## src/rtl/sram_bank.sv

```systemverilog
// Single-port SRAM bank behind a fixed-latency request/ack handshake.
// After reset an INIT sweep writes zero to every word. Each accepted request
// then takes PRECHARGE -> ACCESS -> RESP, and ack is seen in the cycle after
// RESP, so the next request can be accepted four edges after the previous one.
module sram_bank #(
    parameter int WIDTH  = 8,
    parameter int DEPTH  = 16,
    parameter int ADDR_W = 4
) (
    input  logic              clk,
    input  logic              rst_n,
    input  logic              req,
    input  logic              we,
    input  logic [ADDR_W-1:0] addr,
    input  logic [WIDTH-1:0]  wdata,
    input  logic [WIDTH-1:0]  wmask,
    output logic [WIDTH-1:0]  rdata,
    output logic              ack,
    output logic              busy,
    output logic              init_done
);

    typedef enum logic [2:0] {
        S_INIT,
        S_IDLE,
        S_PRE,
        S_ACC,
        S_RESP
    } state_t;

    state_t            state, state_nxt;
    logic [ADDR_W-1:0] init_cnt;
    logic              init_last;
    logic              ack_nxt;

    // Request fields captured at acceptance; later input changes are ignored
    logic              lat_we;
    logic [ADDR_W-1:0] lat_addr;
    logic [WIDTH-1:0]  lat_wdata;
    logic [WIDTH-1:0]  lat_wmask;
    logic              in_range;

    // The array has no reset; only the INIT sweep clears it
    logic [WIDTH-1:0]  mem [0:DEPTH-1];

    assign init_last = (int'(init_cnt) == DEPTH - 1);
    assign in_range  = (int'(lat_addr) < DEPTH);

    // State register, sweep counter, registered ack and sticky init_done
    always_ff @(posedge clk or negedge rst_n) begin
        if (!rst_n) begin
            state     <= S_INIT;
            init_cnt  <= '0;
            ack       <= 1'b0;
            init_done <= 1'b0;
        end else begin
            state <= state_nxt;
            ack   <= ack_nxt;
            if (state == S_INIT) begin
                init_cnt <= init_cnt + 1'b1;
                if (init_last) init_done <= 1'b1;
            end
        end
    end

    // Next-state logic: req only matters in IDLE
    always_comb begin
        state_nxt = state;
        case (state)
            S_INIT:  if (init_last) state_nxt = S_IDLE;
            S_IDLE:  if (req) state_nxt = S_PRE;
            S_PRE:   state_nxt = S_ACC;
            S_ACC:   state_nxt = S_RESP;
            S_RESP:  state_nxt = S_IDLE;
            default: state_nxt = S_INIT;
        endcase
    end

    // Outputs: busy straight from state; ack is registered off RESP
    always_comb begin
        busy    = (state != S_IDLE);
        ack_nxt = (state == S_RESP);
    end

    // Capture the request on the accepting edge
    always_ff @(posedge clk or negedge rst_n) begin
        if (!rst_n) begin
            lat_we    <= 1'b0;
            lat_addr  <= '0;
            lat_wdata <= '0;
            lat_wmask <= '0;
        end else if (state == S_IDLE && req) begin
            lat_we    <= we;
            lat_addr  <= addr;
            lat_wdata <= wdata;
            lat_wmask <= wmask;
        end
    end

    // Read data only moves on a read ACCESS; out-of-range reads return zero
    always_ff @(posedge clk or negedge rst_n) begin
        if (!rst_n) begin
            rdata <= '0;
        end else if (state == S_ACC && !lat_we) begin
            rdata <= in_range ? mem[lat_addr] : '0;
        end
    end

    // Array writes: zero sweep during INIT, masked write during a write ACCESS
    always_ff @(posedge clk) begin
        if (state == S_INIT) begin
            mem[init_cnt] <= '0;
        end else if (state == S_ACC && lat_we && in_range) begin
            mem[lat_addr] <= (mem[lat_addr] & ~lat_wmask) | (lat_wdata & lat_wmask);
        end
    end

endmodule

```

## config.mk

```make
export PLATFORM = ihp-sg13g2
export DESIGN_NAME = sram_bank
export DESIGN_NICKNAME = d
export VERILOG_FILES = /design/src/rtl/sram_bank.sv
export SDC_FILE = /design/constraint.sdc
export NUM_CORES = 1
export LEC_CHECK = 0
export BUFFER_PORTS_ARGS = -buffer_cell sg13g2_buf_2
export CORE_MARGIN = 20
export CORE_UTILIZATION = 35
export DETAILED_ROUTE_END_ITERATION = 8
export HOLD_SLACK_MARGIN = 0.15
export RECOVER_POWER = 50
export SLEW_MARGIN = 40
export SYNTH_ARGS = -nofsm -noshare
export SYNTH_HDL_FRONTEND = slang
export SYNTH_SLANG_ARGS = --single-unit
```

## constraint.sdc

```tcl
create_clock -name clk -period 1.5 [get_ports clk]
set_input_delay 0.3 -clock clk [delete_from_list [all_inputs] [get_ports clk]]
set_output_delay 0.3 -clock clk [all_outputs]
set_load 0.05 [all_outputs]
```

==> results of run 1 <==
## worst paths after layout
kind / startpoint / cells after the start / slack (ns) / to
max in group asynchronous: rst_n / 2 / 0.94 / lat_wdata[4]
worst max register to register: state[0] / 8 / 0.07 / mem[3][4]
worst min-delay path: rst_n / 1 / 0.25 / init_cnt[1]
min in group clk: mem[6][3] / 2 / 0.28 / mem[6][3]
worst min register to register: mem[6][3] / 2 / 0.28 / mem[6][3]
worst max-delay path: state[0] / 8 / 0.07 / mem[3][4]
## critical path, stage by stage, from the launching register on
cell,delay (ns)
dfrbpq_2,0.20
nor2b_2,0.19
nand3_1,0.15
a221oi_1,0.18
buf_2,0.13
buf_1,0.09
and2_2,0.12
buf_8,0.10
mux2_1,0.16
## kinds of logic after synthesis
logic type                count (synthesis)  share of synthesized area
AOI/OAI and AO/OA                       139                     0.0871
xor gates and xnor gates                  4                    0.00381
buffers and inverters                    86                     0.0584
DFF                                     166                      0.533
muxes                                   174                      0.225
other                                     1                   0.000476
and+or+nand+nor                         156                     0.0918
## final cells by class
cell class / count / area share
Timing Repair Buffer: 201 / 0.123
Clock inverter: 6 / 0.00168
Tie cell: 128 / 0.0479
Multi-Input combinational cell: 473 / 0.325
Clock buffer: 49 / 0.0775
Sequential cell: 166 / 0.420
Inverter: 16 / 0.00458
## state kept, by name, indices dropped and copies added, names as in the netlist
signal / flops
init_cnt: 4
lat_we: 1
init_done: 1
mem: 128
rdata: 8
ack: 1
lat_wmask: 8
lat_addr: 4
state: 3
lat_wdata: 8
## synthesized netlist by cell type (5+ instances only)
| cell | number | share of area |
|---|---|---|
| a21oi_1 | 91 | 0.054 |
| a221oi_1 | 7 | 0.0067 |
| a22oi_1 | 8 | 0.0057 |
| and2_1 | 23 | 0.014 |
| buf_1 | 18 | 0.0086 |
| buf_2 | 38 | 0.023 |
| buf_4 | 5 | 0.0048 |
| buf_8 | 7 | 0.011 |
| dfrbpq_1 | 166 | 0.53 |
| inv_1 | 16 | 0.0057 |
| mux2_1 | 160 | 0.19 |
| mux4_1 | 14 | 0.035 |
| nand2_1 | 22 | 0.010 |
| nand2b_1 | 11 | 0.0065 |
| nand3_1 | 8 | 0.0048 |
| nor2_1 | 42 | 0.020 |
| nor2b_1 | 5 | 0.0030 |
| nor3_1 | 23 | 0.014 |
| nor4_1 | 7 | 0.0050 |
| nor4_2 | 5 | 0.0071 |
| o21ai_1 | 29 | 0.017 |
## layer usage
| metal | part of all wire | GRT usage | routed length [um] | up-vias |
|---|---|---|---|---|
| Metal1 | - | - | - | 3229 |
| Metal2 | 0.52 | 0.151 | 15000 | 2773 |
| Metal3 | 0.46 | 0.105 | 13200 | 127 |
| Metal4 | 0.024 | 0.00106 | 679 | 0 |
| Metal5 | 0 | 0 | 0 | - |
## repair_timing
item | 4_1_cts | 5_1_grt
pin swaps | 2 | 10
hold buffers | 22 | 0
endpoints found under the hold margin | 22 | 0
setup endpoints to repair | 58 | 129
resized for setup | 5 | 36
setup buffers | 3 | 12
## power by group through the flow
stage	registers [mW]	clock network, mW	logic, mW
global route	8.43	4.88	6.17
finish	8.32	4.63	5.71
CTS	8.31	4.67	5.56
detailed placement	8.36	0	5.47
floorplan	8.29	0	3.83
global placement	8.33	0	5.43
==> out/results.ini, run 1 <==
[finish]
regArea_sq_mm=0.00814
n_fill_cell=2400
mostFrequentLayoutCell=dfrbpq_1
layout.nets=1059
layout-area-overhead-vs-synth_pct=27.2
finalNonFillerCells=1039
antennaDiodeCount=0
layout-drive-gt1-share=0.164
utilization=0.456
multi_input_area_sq_mm=0.00631
mostFrequentLayoutCells=dfrbpq_1, mux2_1, tiehi, buf_1, a21oi_1
final_area_sq_mm=0.0194

[timing]
maxSlewHeadroom=0.902
max_freq_mhz=701
tightest_slew_ns=0.247
fin_tns_setup_ns=0
grt_setup_unrepaired=true
skew_ns=0.00504
drv_fanout=1
whs_ns=0.254
min_period_over_period=0.951
setup-violations-final=0
timing.final.crit_period_ns=1.43
finalHoldViolCount=0
setup_ws_ns=0.0731
final-max-slew-violation-count=0

[placement]
gp_congestion=0.465
dp_cells=948
pre_cts_slack_ns=-0.0503
dp.final_hpwl_um=21500
placed_area_sq_mm=0.0172
place.port_buffers=34

[yosys]
ys.flop_type=dfrbpq_1
synth_area_per_cell_sq_um=21.0
synth_cell_types=32
synth_seq_area_share=0.533
syn_area_sq_mm=0.0153
synth-seq-cells=166
syn_inst=726
yosys_warnings=1

[outcome]
violations=max-fanout violations
status=finished, violations left

[global_route]
grt_max_degree=17
grt-ovfl-total=0
grt_pass1_wl_um=44800
grt_pass1_vias=6616
grt_antenna_before_repair=0
grt_usage=0.0632

[die]
die-area_sq_mm=0.0619
die_y_um=249
core_region_area_sq_mm=0.0425
boundaryPins=35
rows=54
taps=0
die_w_um=249
start_util=0.359

[power]
power_switching_mw=4.66
fin_total_pwr_mw=18.7
power.leakage_nw=1590
p_comb_frac=0.306
power_density_mw_per_mm2=962
seq_power_share=0.446
p_sw_frac=0.250
peakVddDrop_uv=15500
intPower_mw=14.0
power.share.clock=0.248

[route]
drc=0
routed_wl_um=28900
drtIter0Drc=227
via_per_inst=5.90
avgRoutedWirePerCell_um=27.8
ant_nets=0
first_pass_iters=4
vias=6129

[worst_hold_path]
hp-class=in -> async

[cts]
cts_root_buf=buf_8
tritoncts=done
clock_sinks=166
numCtsBuffers=49
clkTransAtPathRegs_ns=0.03
clock_latency_ns=0.38
clk_path_buf_depth=3
htree_levels=5

[worst_setup_path]
path_class=reg -> reg
startpoint_type=register
critPathMaxFanout=7
arrival_ns=1.68
worst_setup_path_end_kind=register
worstPathRequired_ns=1.75

[run]
max-cap-violations=0

No activity file was read; power rests on OpenSTA's default activity.
==> inputs of run 2 (changes only) <==
CORE_MARGIN = unset   (was 20)
==> run 2 against run 1 <==
  * The flow still finishes with violations (max-fanout violations)
  * Non-clock buffer count unchanged
  * Register-to-register slack worse by 0.07 ns
  * Count of clock-buffer cells in the layout did not move
  * Critical path depth did not move
  * Flip-flop and latch count is the same
==> out/results.ini, run 2 (synthesis gave the netlist of run 1 again) <==
[route]
vias=6016  ; -1.8%
drtIter0Drc=278  ; +22%
first_pass_iters=4  ; unchanged
wl_metal2_um=15400  ; +2.3%
ant_nets=0  ; unchanged
via_per_inst=5.79  ; -1.8%
routed_wl_um=29200  ; +0.93%
wl_metal3_um=13300  ; +1.0%
metal4WireLength_um=473  ; -30%
drc=0  ; unchanged
avgRoutedWirePerCell_um=28.1  ; +0.93%

[power]
power.leakage_nw=1590  ; -0.47%
intPower_mw=14.0  ; +0.22%
fin_total_pwr_mw=18.7  ; +0.34%
seq_power_share=0.445  ; about the same
power_switching_mw=4.70  ; +0.70%
power_density_mw_per_mm2=959  ; -0.28%
power.share.clock=0.248  ; about the same
p_sw_frac=0.251  ; +0.000901
p_comb_frac=0.307  ; about the same
peakVddDrop_uv=9930  ; -36%

[die]
boundaryPins=35  ; unchanged
core_region_area_sq_mm=0.0425  ; unchanged
die_y_um=244  ; -2.0%
rows=54  ; unchanged
die_w_um=244  ; -2.0%
start_util=0.359  ; unchanged
die-area_sq_mm=0.0594  ; -4.0%
taps=0  ; unchanged

[finish]
largest_reg_flops=128  ; unchanged
mostFrequentLayoutCell=dfrbpq_1
largest_register=mem
final_area_sq_mm=0.0195  ; +0.62%
finalNonFillerCells=1039  ; unchanged
layout-area-overhead-vs-synth_pct=28.0
utilization=0.459  ; +0.00282
layout.nets=1059  ; unchanged
layout-drive-gt1-share=0.188  ; +0.0241
mostFrequentLayoutCells=dfrbpq_1, mux2_1, tiehi, a21oi_1, buf_1
antennaDiodeCount=0  ; unchanged

[cts]
clkTransAtPathRegs_ns=0.03  ; about the same
clock_sinks=166  ; unchanged
cts_root_buf=buf_8
tritoncts=done
numCtsBuffers=49  ; unchanged
htree_levels=5  ; unchanged
clk_path_buf_depth=3  ; unchanged
clock_latency_ns=0.37  ; about the same

[timing]
setup_ws_ns=0.00730  ; -0.0658 ns
skew_ns=0.00791  ; +0.00286 ns
max_freq_mhz=670  ; -4.4%
drv_fanout=1  ; unchanged
final-max-slew-violation-count=0  ; unchanged
grt_setup_unrepaired=true
finalHoldViolCount=0  ; unchanged
min_period_over_period=0.995  ; +0.0439
tightest_slew_ns=0.297  ; +0.0507 ns
timing.final.crit_period_ns=1.49  ; +0.0658 ns
maxSlewHeadroom=0.881  ; -0.0202
setup-violations-final=0  ; unchanged

[worst_setup_path]
rr_worst_depth=8  ; unchanged
worst_setup_path_end_kind=register
arrival_ns=1.74  ; +0.06 ns
path_class=reg -> reg
startpoint_type=register
critPathMaxFanout=8  ; +1
cp-startpoint=state[0]
r2r-end=mem[4][6]
r2r_start=state[0]
worstPathRequired_ns=1.75  ; about the same
rrSetupSlack_ns=0.007  ; -0.07 ns

[worst_hold_path]
hp-class=in -> async

[placement]
pre_cts_slack_ns=-0.0479  ; +0.00235 ns
placed_area_sq_mm=0.0171  ; -0.74%
place.port_buffers=34  ; unchanged
gp_congestion=0.437  ; -6.1%
dp.final_hpwl_um=21300  ; -0.79%
dp_cells=942  ; -0.63%

[global_route]
grt_pass1_wl_um=44400  ; -1.1%
grt_antenna_before_repair=0  ; unchanged
grt-ovfl-total=0  ; unchanged
grt_max_degree=17  ; unchanged
grt_pass1_vias=6427  ; -2.9%
grt_usage=0.0656  ; +0.00241

[outcome]
violations=max-fanout violations
status=finished, violations left

[run]
max-cap-violations=0  ; unchanged

-- run 2: cell types whose count changed in the layout (fill, tap and decap cells not counted), moves of 2 or more --
cell,change
buf_8,+4
buf_4,+4
nor3_1,-3
nor3_2,+3
buf_2,+15
nand2b_1,-2
a21oi_1,-5
a21oi_2,+5
nand2b_2,+2
buf_1,-22
-- run 2: final cells by class --
cell class / count / area [sq um]
fillers: 2400 / 23000
flip-flops and latches: 166 / 8140
multi-input cells: 473 / 6350
repair buffers: 201 / 2480
clock buffers: 49 / 1500
tie cells: 128 / 929
inverters: 16 / 87.1
clock inverters: 6 / 32.7
-- run 2: per-stage QoR --
stage | hold slack (ns) | TNS [ns]
after floorplan | 0.261 | 0
after global routing | 0.268 | -1.20
after detailed placement | 0.273 | -0.846
after global placement | 0.270 | -0.108
final | 0.269 | 0
after CTS | 0.157 | 0
-- run 2: power by group through the flow --
| stage | registers, mW | clock network, mW | logic [mW] |
|---|---|---|---|
| 2_1_floorplan | 8.29 | 0 | 3.83 |
| 3_3_place_gp | 8.33 | 0 | 5.20 |
| 3_5_place_dp | 8.36 | 0 | 5.23 |
| 4_1_cts | 8.31 | 4.67 | 5.34 |
| 5_1_grt | 8.42 | 4.87 | 6.19 |
| 6_report | 8.33 | 4.64 | 5.75 |
-- run 2: worst max-delay path by stage --
stage                      end  slack, ns  cells past startpoint
detailed placement  mem[14][0]      -0.05                      7
CTS                 mem[14][0]      0.003                      9
finish               mem[4][6]      0.007                      8
global placement    mem[12][6]      -0.01                      8
global route         mem[4][5]      -0.08                      8
floorplan            mem[4][1]       0.05                      9
-- run 2: worst max-delay path: stages (launching register included) --
cell,delay (ns)
dfrbpq_2,0.19
nor2b_2,0.20
nand3_1,0.19
a221oi_1,0.20
buf_4,0.16
buf_8,0.08
and2_1,0.10
buf_8,0.09
mux2_1,0.16
-- run 2: metal layers --
metal	track usage	up-vias	part of all wire
Metal1	-	3221	-
Metal2	0.157	2716	0.53
Metal3	0.110	79	0.46
Metal4	0	0	0.016
Metal5	0	-	0
-- run 2: repair_timing --
| action | CTS | global route |
|---|---|---|
| resized for setup | 3 | 59 |
| gates cloned | 0 | 0 |
| setup buffers | 5 | 16 |
| endpoints found under the hold margin | 22 | 0 |
| setup endpoints to repair | 64 | 129 |
| pin swaps | 3 | 16 |
| hold buffers | 22 | 0 |
==> inputs of run 3 (changes only) <==
GPL_ROUTABILITY_DRIVEN = 0   (was unset)
SETUP_SLACK_MARGIN = 0.3   (was unset)
==> run 3 against run 2 <==
  * The flow still finishes with violations (max-fanout violations)
  * Sequential share of layout area shrank 3.3 points
  * Largest power group unchanged
  * Critical endpoint is now mem[11][3]
  * Clock power is essentially flat
  * Wire length grew 8.0%
  * Final cell count grew 6.2%
  * Non-clock buffer count grew 64
  * Worst setup slack gained 0.0013 ns
  * Count of clock-buffer cells in the layout is the same
  * Die area is the same
==> out/results.ini, run 3 (synthesis gave the netlist of run 1 again) <==
[worst_setup_path]
critPathMaxFanout=5  ; -3
arrival_ns=1.75  ; about the same
slowest_delay_ns=0.20  ; about the same
startpoint_type=register
crit_chain=nor2b_2, buf_8, nand3_1, a221oi_1, buf_2, buf_1, and2_2, buf_8, mux2_1
critPathSlowestCell=dfrbpq_2
worstPathRequired_ns=1.76  ; about the same
worst_setup_path_end_kind=register
crit_top_cell=buf_8
path_class=reg -> reg

[route]
ant_nets=0  ; unchanged
drtIter0Drc=400  ; +44%
metal4WireLength_um=1280  ; +170%
wl_metal2_um=16100  ; +4.6%
vias=6446  ; +7.1%
drc=0  ; unchanged
via_per_inst=5.84  ; +0.93%
topRoutingLayerUsed=Metal4
avgRoutedWirePerCell_um=28.5  ; +1.7%
wl_metal3_um=14100  ; +6.1%
first_pass_iters=4  ; unchanged
routed_wl_um=31500  ; +8.0%

[cts]
clock_sinks=166  ; unchanged
clock_latency_ns=0.39  ; +0.02 ns
clkTransAtPathRegs_ns=0.03  ; about the same
clk_path_buf_depth=3  ; unchanged
htree_levels=5  ; unchanged
tritoncts=done
cts_root_buf=buf_8
numCtsBuffers=49  ; unchanged

[finish]
mostFrequentLayoutCell=dfrbpq_1
mostFrequentLayoutCells=dfrbpq_1, mux2_1, tiehi, buf_1, buf_8
n_fill_cell=2248  ; -6.3%
largest_reg_flops=128  ; unchanged
layout-drive-gt1-share=0.273  ; +0.0852
layout-area-overhead-vs-synth_pct=38.8
finalNonFillerCells=1103  ; +6.2%
largest_register=mem
final_area_sq_mm=0.0212  ; +8.5%
antennaDiodeCount=0  ; unchanged
layout.nets=1123  ; +6.0%

[power]
p_comb_frac=0.353  ; +0.046
p_sw_frac=0.256  ; +0.00508
intPower_mw=14.9  ; +6.3%
fin_total_pwr_mw=20.0  ; +7.0%
power.share.clock=0.231  ; -0.017
seq_power_share=0.417  ; -0.028
power_switching_mw=5.13  ; +9.2%
peakVddDrop_uv=18900  ; +91%
power.leakage_nw=1540  ; -3.0%
power_density_mw_per_mm2=946  ; -1.3%

[placement]
dp.final_hpwl_um=21900  ; +2.4%
dp_cells=947  ; +0.53%
pre_cts_slack_ns=-0.0144  ; +0.0335 ns
place.port_buffers=34  ; unchanged
placed_area_sq_mm=0.0171  ; +0.11%

[outcome]
violations=max-fanout violations
status=finished, violations left

[timing]
maxSlewHeadroom=0.865  ; -0.0162
setup-violations-final=0  ; unchanged
timing.final.crit_period_ns=1.49  ; -0.00131 ns
setup_ws_ns=0.00861  ; +0.00131 ns
whs_ns=0.180  ; -0.0891 ns
tightest_slew_ns=0.338  ; +0.0406 ns
skew_ns=0.0327  ; +0.0248 ns
final-max-slew-violation-count=0  ; unchanged
drv_fanout=1  ; unchanged
max_freq_mhz=671  ; about the same
min_period_over_period=0.994  ; about the same
finalHoldViolCount=0  ; unchanged
grt_setup_unrepaired=true

[run]
max-cap-violations=0  ; unchanged

[die]
core_region_area_sq_mm=0.0425  ; unchanged
die_w_um=244  ; unchanged
boundaryPins=35  ; unchanged
die-area_sq_mm=0.0594  ; unchanged
rows=54  ; unchanged
taps=0  ; unchanged
die_y_um=244  ; unchanged
start_util=0.359  ; unchanged

[global_route]
grt_pass1_wl_um=47100  ; +6.2%
grt_max_degree=17  ; unchanged
grt_antenna_before_repair=0  ; unchanged
grt_usage=0.0696  ; +0.00405
grt-ovfl-total=0  ; unchanged
grt_pass1_vias=6723  ; +4.6%

[worst_hold_path]
hp-class=in -> reg

-- run 3: cell types whose count changed in the layout (fill, tap and decap cells not counted), moves of 8 or more --
cell,change
a21oi_1,-35
buf_8,+17
buf_16,+14
nor3_2,+11
nor3_1,-11
a21oi_2,+35
buf_2,+8
buf_1,+23
-- run 3: layout make-up --
class                   count  area (sq um)  share of cell area
tie cells                 128           929              0.0439
repair buffers            265          3780               0.179
clock inverters             6          32.7             0.00154
multi-input cells         473          6700               0.316
clock buffers              49          1500              0.0710
flip-flops and latches    166          8140               0.384
inverters                  16          87.1             0.00411
-- run 3: critical path, delay by kind of cell, from the launching register on --
family          cells  cell delay [ns]
buf+inv             4             0.43
compound gates      1             0.18
simple gates        3             0.41
mux                 1             0.16
flops               1             0.20
-- run 3: power groups by stage --
| stage | sequential, mW | combinational (mW) | clock (mW) |
|---|---|---|---|
| after floorplan | 8.30 | 3.97 | 0 |
| after detailed placement | 8.35 | 5.31 | 0 |
| after global routing | 8.45 | 7.55 | 4.90 |
| final | 8.34 | 7.06 | 4.62 |
| after global placement | 8.34 | 5.24 | 0 |
| after CTS | 8.33 | 6.11 | 4.67 |
-- run 3: metal layers --
metal,up-vias,global-route usage
Metal5,-,0
Metal4,0,0
Metal3,160,0.117
Metal2,2931,0.166
Metal1,3355,-
-- run 3: timing repair --
item,4_1_cts,5_1_grt
gates resized for setup,117,108
pin swaps,23,26
setup endpoints to repair,155,157
endpoints found under the hold margin,25,0
setup buffers,40,39
hold buffers,22,0
-- run 3: metrics by stage --
stage / util / setup TNS, ns
after detailed placement: 0.403 / -0.0415
final: 0.498 / 0
after global routing: 0.498 / -1.62
after global placement: 0.403 / 0
after floorplan: - / 0
after CTS: 0.472 / 0
-- run 3: worst paths after layout --
| path | from | end | slack, ns | cells past startpoint |
|---|---|---|---|---|
| worst max-delay path | state[0] | mem[11][3] | 0.009 | 9 |
| worst min-delay path | req | state[1] | 0.18 | 3 |
| worst max register to register | state[0] | mem[11][3] | 0.009 | 9 |
| worst min register to register | init_done | init_done | 0.28 | 1 |
| max in group asynchronous | rst_n | lat_wmask[6] | 0.36 | 4 |
| min in group asynchronous | rst_n | lat_wmask[5] | 0.55 | 2 |
